## config.mk

```make
export PLATFORM = ihp-sg13g2
export DESIGN_NAME = ifetch_unit
export DESIGN_NICKNAME = d
export VERILOG_FILES = /design/src/rtl/ifetch_unit_pkg.sv /design/src/rtl/ifetch_unit_if_id_reg.sv /design/src/rtl/ifetch_unit.sv
export SDC_FILE = /design/constraint.sdc
export NUM_CORES = 1
export LEC_CHECK = 0
export ABC_AREA = 1
export CORE_ASPECT_RATIO = 0.7
export CORE_UTILIZATION = 47
export CTS_BUF_LIST = sg13g2_buf_2 sg13g2_buf_4 sg13g2_buf_8
export CTS_CLUSTER_SIZE = 6
export DETAILED_ROUTE_END_ITERATION = 10
export DONT_BUFFER_PORTS = 1
export SLEW_MARGIN = 10
export SYNTH_ARGS = -nofsm -noshare
export SYNTH_HDL_FRONTEND = slang
export SYNTH_SLANG_ARGS = --single-unit
```

## constraint.sdc

```tcl
create_clock -name clk -period 1.35 [get_ports clk]
set_input_delay 0.2025 -clock clk [delete_from_list [all_inputs] [get_ports clk]]
set_output_delay 0.2025 -clock clk [all_outputs]
set_load 0.01 [all_outputs]
```

## src/rtl/ifetch_unit_pkg.sv

```systemverilog
// Shared CPU definitions for the fetch stage and its neighbours.
//   CPU_AW / CPU_DW : instruction address and word widths
//   F_*             : instruction field positions consumed by decode
//   CLS_*           : encodings of the 2-bit instruction class field
package ifetch_unit_pkg;
    localparam int CPU_AW = 6;
    localparam int CPU_DW = 32;

    // Instruction fields: [1:0] class, [7:2] op, [15:8] rd, [23:16] rs, [31:24] imm
    localparam int F_CLS_LSB = 0;
    localparam int F_CLS_MSB = 1;
    localparam int F_OP_LSB  = 2;
    localparam int F_OP_MSB  = 7;
    localparam int F_RD_LSB  = 8;
    localparam int F_RD_MSB  = 15;
    localparam int F_RS_LSB  = 16;
    localparam int F_RS_MSB  = 23;
    localparam int F_IMM_LSB = 24;
    localparam int F_IMM_MSB = 31;

    typedef enum logic [1:0] {
        CLS_R    = 2'b00,
        CLS_I    = 2'b01,
        CLS_LDST = 2'b10
    } instr_class_e;
endpackage

```

## src/rtl/ifetch_unit_if_id_reg.sv

```systemverilog
// IF/ID pipeline register: valid flag plus the captured instruction and its PC.
//   clk, rst       : clock, async active-high reset (clears everything)
//   load_i         : capture instr_i/pc_i and mark valid (wins over flush_i)
//   flush_i        : clear valid, keep instr/pc contents
//   instr_i, pc_i  : word and address being fetched this cycle
//   valid_o, instr_o, pc_o : registered contents
module ifetch_unit_if_id_reg #(
    parameter int AW = 6,
    parameter int DW = 32
) (
    input  logic          clk,
    input  logic          rst,
    input  logic          load_i,
    input  logic          flush_i,
    input  logic [DW-1:0] instr_i,
    input  logic [AW-1:0] pc_i,
    output logic          valid_o,
    output logic [DW-1:0] instr_o,
    output logic [AW-1:0] pc_o
);
    logic          valid_q;
    logic [DW-1:0] instr_q;
    logic [AW-1:0] pc_q;

    always_ff @(posedge clk or posedge rst) begin
        if (rst) begin
            valid_q <= 1'b0;
            instr_q <= '0;
            pc_q    <= '0;
        end else if (load_i) begin
            valid_q <= 1'b1;
            instr_q <= instr_i;
            pc_q    <= pc_i;
        end else if (flush_i) begin
            valid_q <= 1'b0;
        end
    end

    assign valid_o = valid_q;
    assign instr_o = instr_q;
    assign pc_o    = pc_q;
endmodule

```

## src/rtl/ifetch_unit.sv

```systemverilog
// Instruction-fetch stage: owns the PC, drives the instruction-memory address,
// and captures the combinationally returned word into the IF/ID register.
//   clk, rst                    : clock, async active-high reset
//   en                          : fetch enable (0 = drain only)
//   addr_code                   : memory address, equals the PC
//   code                        : instruction returned for addr_code
//   redirect_valid, redirect_pc : taken branch/jump from execute
//   if_valid, if_instr, if_pc   : IF/ID register contents to decode
//   id_ready                    : decode accepts the current word
module ifetch_unit
    import ifetch_unit_pkg::*;
#(
    parameter int            AW       = CPU_AW,
    parameter int            DW       = CPU_DW,
    parameter logic [AW-1:0] RESET_PC = '0
) (
    input  logic          clk,
    input  logic          rst,
    input  logic          en,
    output logic [AW-1:0] addr_code,
    input  logic [DW-1:0] code,
    input  logic          redirect_valid,
    input  logic [AW-1:0] redirect_pc,
    output logic          if_valid,
    output logic [DW-1:0] if_instr,
    output logic [AW-1:0] if_pc,
    input  logic          id_ready
);
    logic [AW-1:0] pc_q, pc_d;
    logic          fire, accept, flush;

    // A fetch needs a free slot: either the register is empty or decode drains it now.
    assign fire   = en & ~redirect_valid & (~if_valid | id_ready);
    assign accept = if_valid & id_ready;
    // Drop the slot on a redirect, or when decode drains it and nothing refills it.
    assign flush  = redirect_valid | (accept & ~fire);

    always_comb begin
        pc_d = pc_q;
        if (redirect_valid)
            pc_d = redirect_pc;
        else if (fire)
            pc_d = pc_q + AW'(1);   // wraps modulo 2^AW
    end

    always_ff @(posedge clk or posedge rst) begin
        if (rst) pc_q <= RESET_PC;
        else     pc_q <= pc_d;
    end

    assign addr_code = pc_q;

    ifetch_unit_if_id_reg #(.AW(AW), .DW(DW)) u_if_id (
        .clk     (clk),
        .rst     (rst),
        .load_i  (fire),
        .flush_i (flush),
        .instr_i (code),
        .pc_i    (pc_q),
        .valid_o (if_valid),
        .instr_o (if_instr),
        .pc_o    (if_pc)
    );
endmodule
```

==> flow_summary.ini, run 1 <==
[detailed_routing]
postRouteWirelength_um = 6270
wl_per_cell_um = 36.7
vias = 1157
drt-initial-drc-count = 87
ant_nets = 0
viasPerCell = 6.77
first_pass_iters = 4
drc = 0

[global_routing]
grt.metal3_usage_pct = 9.03
use_metal4_pct = 0
busiest_layer = Metal2
antenna_found_initial = 0
metal2_usage_pct = 16.5
overflow = 0
grt_max_degree = 12
grtUsageTotal_pct = 6.08
first_global_vias = 1227
grt_pass1_wl_um = 9380

[layout]
multiInputGateArea_sq_um = 1080
nets = 213
fillCellCount = 381
syn2layout_area_growth_pct = 3.30
instances_no_fill = 171
antenna_cells = 0
seq_area_sq_um = 2200
drive_above_1_share_pct = 16.4

[place]
place_inst = 159
place_hpwl_um = 5130
port_buffers = 0
gp_congestion = 0.545

[critical_path]
path_cells = nand2_2 > nand2_2 > nor2_2 > buf_1 > mux2_2
slowest_stage = buf_1
cp_max_fo = 8
start_kind = flip-flop
max_stage_delay_ps = 250
cp_common_cell = nand2_2
timing.setup.critical_path_class = reg2reg
end_kind = flip-flop
crit_arrival_ps = 1220
worst_ep_required_time_ps = 1460

[run]
drv_cap = 0

[clocking]
cts_resized = 0
cts_max_level = 3
clk_pin_slew_ps = 50
clk_path_buf_depth = 2
cts_buffers = 9
cts.sink_count = 45
cts_tree = built
root_buffer = buf_4
postCtsSetupRepairBufs = 0
clkLatencyLatePin_ps = 220
cts_hold_buf = 0

[floorplan]
die_h_um = 107
taps = 0
rows = 18
die_w_um = 138
initial_core_util_pct = 50.3
pin_count = 88
fp.coreArea_sq_um = 6990
die-area_sq_um = 14900

[yosys]
synth_area_leaders = dfrbpq_1 63%, mux2_1 13%, nand2_1 4.7%, buf_16 3.9%, mux2_2 3.4%
synth_top_area_share_pct = 62.7
synth.avg_cell_area_sq_um = 23.5
synth-seq-area-share_pct = 62.7
syn-num-nets = 193
syn-instance-count = 150
synth_common_cells = 45 x dfrbpq_1, 26 x mux2_1, 23 x nand2_1
syn_area_sq_um = 3520
synth-main-ff-cell = dfrbpq_1
ys_warn_count = 1
synth_area_leader_cell = dfrbpq_1
synth_seq_cells = 45
synth_cell_types = 21
yosysMostFrequentCell = dfrbpq_1

[hold_path]
worst_hold_path_type = in2reg

[sta]
clock_skew_ps = 3.27
fmax_mhz = 905
tns_ps = 0
slew_violations = 0
tightest_slew_ps = 216
final_hold_viol_count = 0
max_slew_margin_pct = 91.4
rsz0062_at_grt = false
setup_viol = 0
fin_crit_ps = 1100
drv_fanout = 0
fin_crit_sh_pct = 81.8

[power]
p_per_area_nw_per_um2 = 810
p_leak_nw = 230
peakVddDrop_mv = 8.16
power_mw = 2.94

[outcome]
outcome = finished clean
-- flip-flops by register name, summed over array words and instances (netlist names) --
name,count
u_if_id.instr_o,32
addr_code,6
u_if_id.pc_o,6
u_if_id.valid_o,1
-- critical path: cells and delay by family (launching register included) --
family | cells | cell delay, ps
muxes | 1 | 220
and+or+nand+nor | 3 | 290
buffers and inverters | 1 | 250
DFF | 1 | 230
-- power breakdown --
group          switching, mW  internal (mW)
clock                  0.287          0.252
combinational         0.0866          0.131
sequential             0.149           2.04
total                  0.523           2.42
-- metrics by stage --
step / cell area, sq um / util (%) / hold WS, ps / setup slack (ps)
3_3_place_gp: 3490 / 49.9 / 265 / 273
3_5_place_dp: 3490 / 49.9 / 262 / 253
6_report: 3630 / 52.0 / 30.7 / 245
2_1_floorplan: 3520 / - / 292 / 154
5_1_grt: 3630 / 52.0 / 9.42 / 174
4_1_cts: 3630 / 52.0 / 18.6 / 232
-- per-layer routing --
metal	wire [um]	vias to the layer above	part of all wire, %
Metal3	2750	10	44
Metal5	0	-	0
Metal1	-	579	-
Metal4	60	0	0.96
Metal2	3460	568	55
-- layout by cell type (no fill, tap or decap), types with 2 or more instances in the layout --
cell type,instances
mux2_1,26
nor2_1,8
o21ai_1,4
dfrbpq_1,45
nor2b_1,3
buf_8,2
inv_1,12
buf_4,9
mux2_2,6
nand2_1,23
nand2b_1,2
nand2_2,3
buf_1,7
buf_2,5
a21oi_1,2
nand3_1,8
-- logic make-up after synthesis --
group | after synthesis | share of synthesized area [%]
buf+inv | 15 | 6.65
mux | 32 | 16.8
flops | 45 | 62.7
compound gates | 7 | 1.96
simple gates | 51 | 11.9
-- cell type report --
class                   count  area share (%)
inverters                  10            1.65
repair buffers             14            3.94
multi-input cells          90            29.7
clock buffers               9            3.59
clock inverters             3           0.449
flip-flops and latches     45            60.7
-- worst paths after layout --
kind	startpoint	depth (start not counted)	to	slack (ps)
min in group asynchronous	rst	1	u_if_id.instr_o[2]	250
max reg2reg	u_if_id.valid_o	5	u_if_id.instr_o[26]	250
min	redirect_valid	1	u_if_id.valid_o	30
min reg2reg	u_if_id.pc_o[0]	2	u_if_id.pc_o[0]	330
max in group asynchronous	rst	3	addr_code[0]	720
max	u_if_id.valid_o	5	u_if_id.instr_o[26]	250
No activity file was read; power rests on OpenSTA's default activity.
==> inputs of run 2 (changes only) <==
Clock period 1.35 ns to 1.05 ns, I/O delays scaled along.
==> flow_summary.ini, run 2 (same netlist as run 1, synthesis figures left out) <==
[global_routing]
grt_max_degree = 12
busiest_layer = Metal2
grt.metal3_usage_pct = 9.64
use_metal4_pct = 0
first_global_vias = 1206
metal2_usage_pct = 15.5
grt_pass1_wl_um = 9170
grtUsageTotal_pct = 6.06
antenna_found_initial = 0
overflow = 0

[critical_path]
start_kind = flip-flop
end_kind = flip-flop
timing.setup.critical_path_class = reg2reg
crit_arrival_ps = 1080
cp_max_fo = 8
worst_ep_required_time_ps = 1160

[clocking]
root_buffer = buf_4
cts_buffers = 9
clk_path_buf_depth = 2
cts_max_level = 3
postCtsSetupRepairBufs = 0
cts_resized = 0
cts.sink_count = 45
cts_tree = built
cts_hold_buf = 1
clk_pin_slew_ps = 40
clkLatencyLatePin_ps = 230

[place]
gp_congestion = 0.590
placed_cell_area_sq_um = 3490
port_buffers = 0
pre_cts_slack_ps = 91.3
place_hpwl_um = 5180

[detailed_routing]
drt-initial-drc-count = 56
viasPerCell = 6.48
first_pass_iters = 4
wl_per_cell_um = 36.6
vias = 1127
drc = 0
ant_nets = 0
postRouteWirelength_um = 6370

[layout]
fillCellCount = 366
nets = 216
final_area_sq_um = 3660
syn2layout_area_growth_pct = 3.97
seq_area_sq_um = 2200
final_common_cell = dfrbpq_1
final_util_pct = 52.3
antenna_cells = 0
multiInputGateArea_sq_um = 1080
drive_above_1_share_pct = 17.8
largest_reg_flops = 32
final_cell_mix = 45 x dfrbpq_1, 26 x mux2_1, 23 x nand2_1

[sta]
slew_violations = 0
clock_skew_ps = 3.05
fmax_mhz = 1030
rsz0062_at_grt = false
fin_crit_ps = 967
drv_fanout = 0
max_slew_margin_pct = 91.7
setup_viol = 0
final_hold_viol_count = 0
layout_setup_ws_ps = 83.1
tns_ps = 0
tightest_slew_ps = 209
fin_crit_sh_pct = 92.1

[floorplan]
rows = 18
die_h_um = 107
taps = 0
fp.coreArea_sq_um = 6990
die_w_um = 138
die-area_sq_um = 14900
initial_core_util_pct = 50.3
pin_count = 88

[power]
peakVddDrop_mv = 7.76
power_mw = 3.79
p_leak_nw = 231
p_per_area_nw_per_um2 = 1040

[hold_path]
worst_hold_path_type = in2reg

[run]
drv_cap = 0

[outcome]
outcome = finished clean
==> run 2: cell types whose count changed in the layout (fill, tap and decap cells not counted), sizes merged <==
cell         delta
buf             +2
dlygate4sd3     +1
==> run 2: final timing paths <==
kind                            startpoint                  end  slack, ps  cells past startpoint
max                        u_if_id.valid_o  u_if_id.instr_o[14]         80                      6
min                                code[5]   u_if_id.instr_o[5]         50                      1
max reg2reg                u_if_id.valid_o  u_if_id.instr_o[14]         80                      6
min reg2reg                u_if_id.pc_o[0]      u_if_id.pc_o[0]        330                      2
max in group asynchronous              rst      u_if_id.pc_o[5]        590                      3
min in group asynchronous              rst  u_if_id.instr_o[19]        130                      1
==> run 2: per-layer routing <==
layer   vias to the layer above  wire [um]
Metal5                        -          0
Metal3                       15       2890
Metal4                        0         76
Metal1                      581          -
Metal2                      531       3410
==> run 2: stage by stage <==
step | std cells | hold slack [ps]
floorplan | 150 | 286
global placement | 161 | 220
detailed placement | 161 | 220
CTS | 174 | 38.1
global route | 174 | 21.2
finish | 174 | 48.3
==> run 2: cell type report <==
type,instances,share of cell area (%)
Inverter,10,1.69
Timing Repair Buffer,17,4.51
Multi-Input combinational cell,90,29.5
Clock inverter,3,0.446
Sequential cell,45,60.3
Clock buffer,9,3.57
==> run 2: power by group <==
group	switching, mW	internal (mW)
clock	0.368	0.323
sequential	0.194	2.62
combinational	0.114	0.169
==> run 2: critical path, stage by stage, from the launching register on <==
cell and delay (ps):
dfrbpq_1 190, nand2_2 60, nand2_2 60, nor2_2 60, buf_2 140, buf_4 160
mux2_1 170
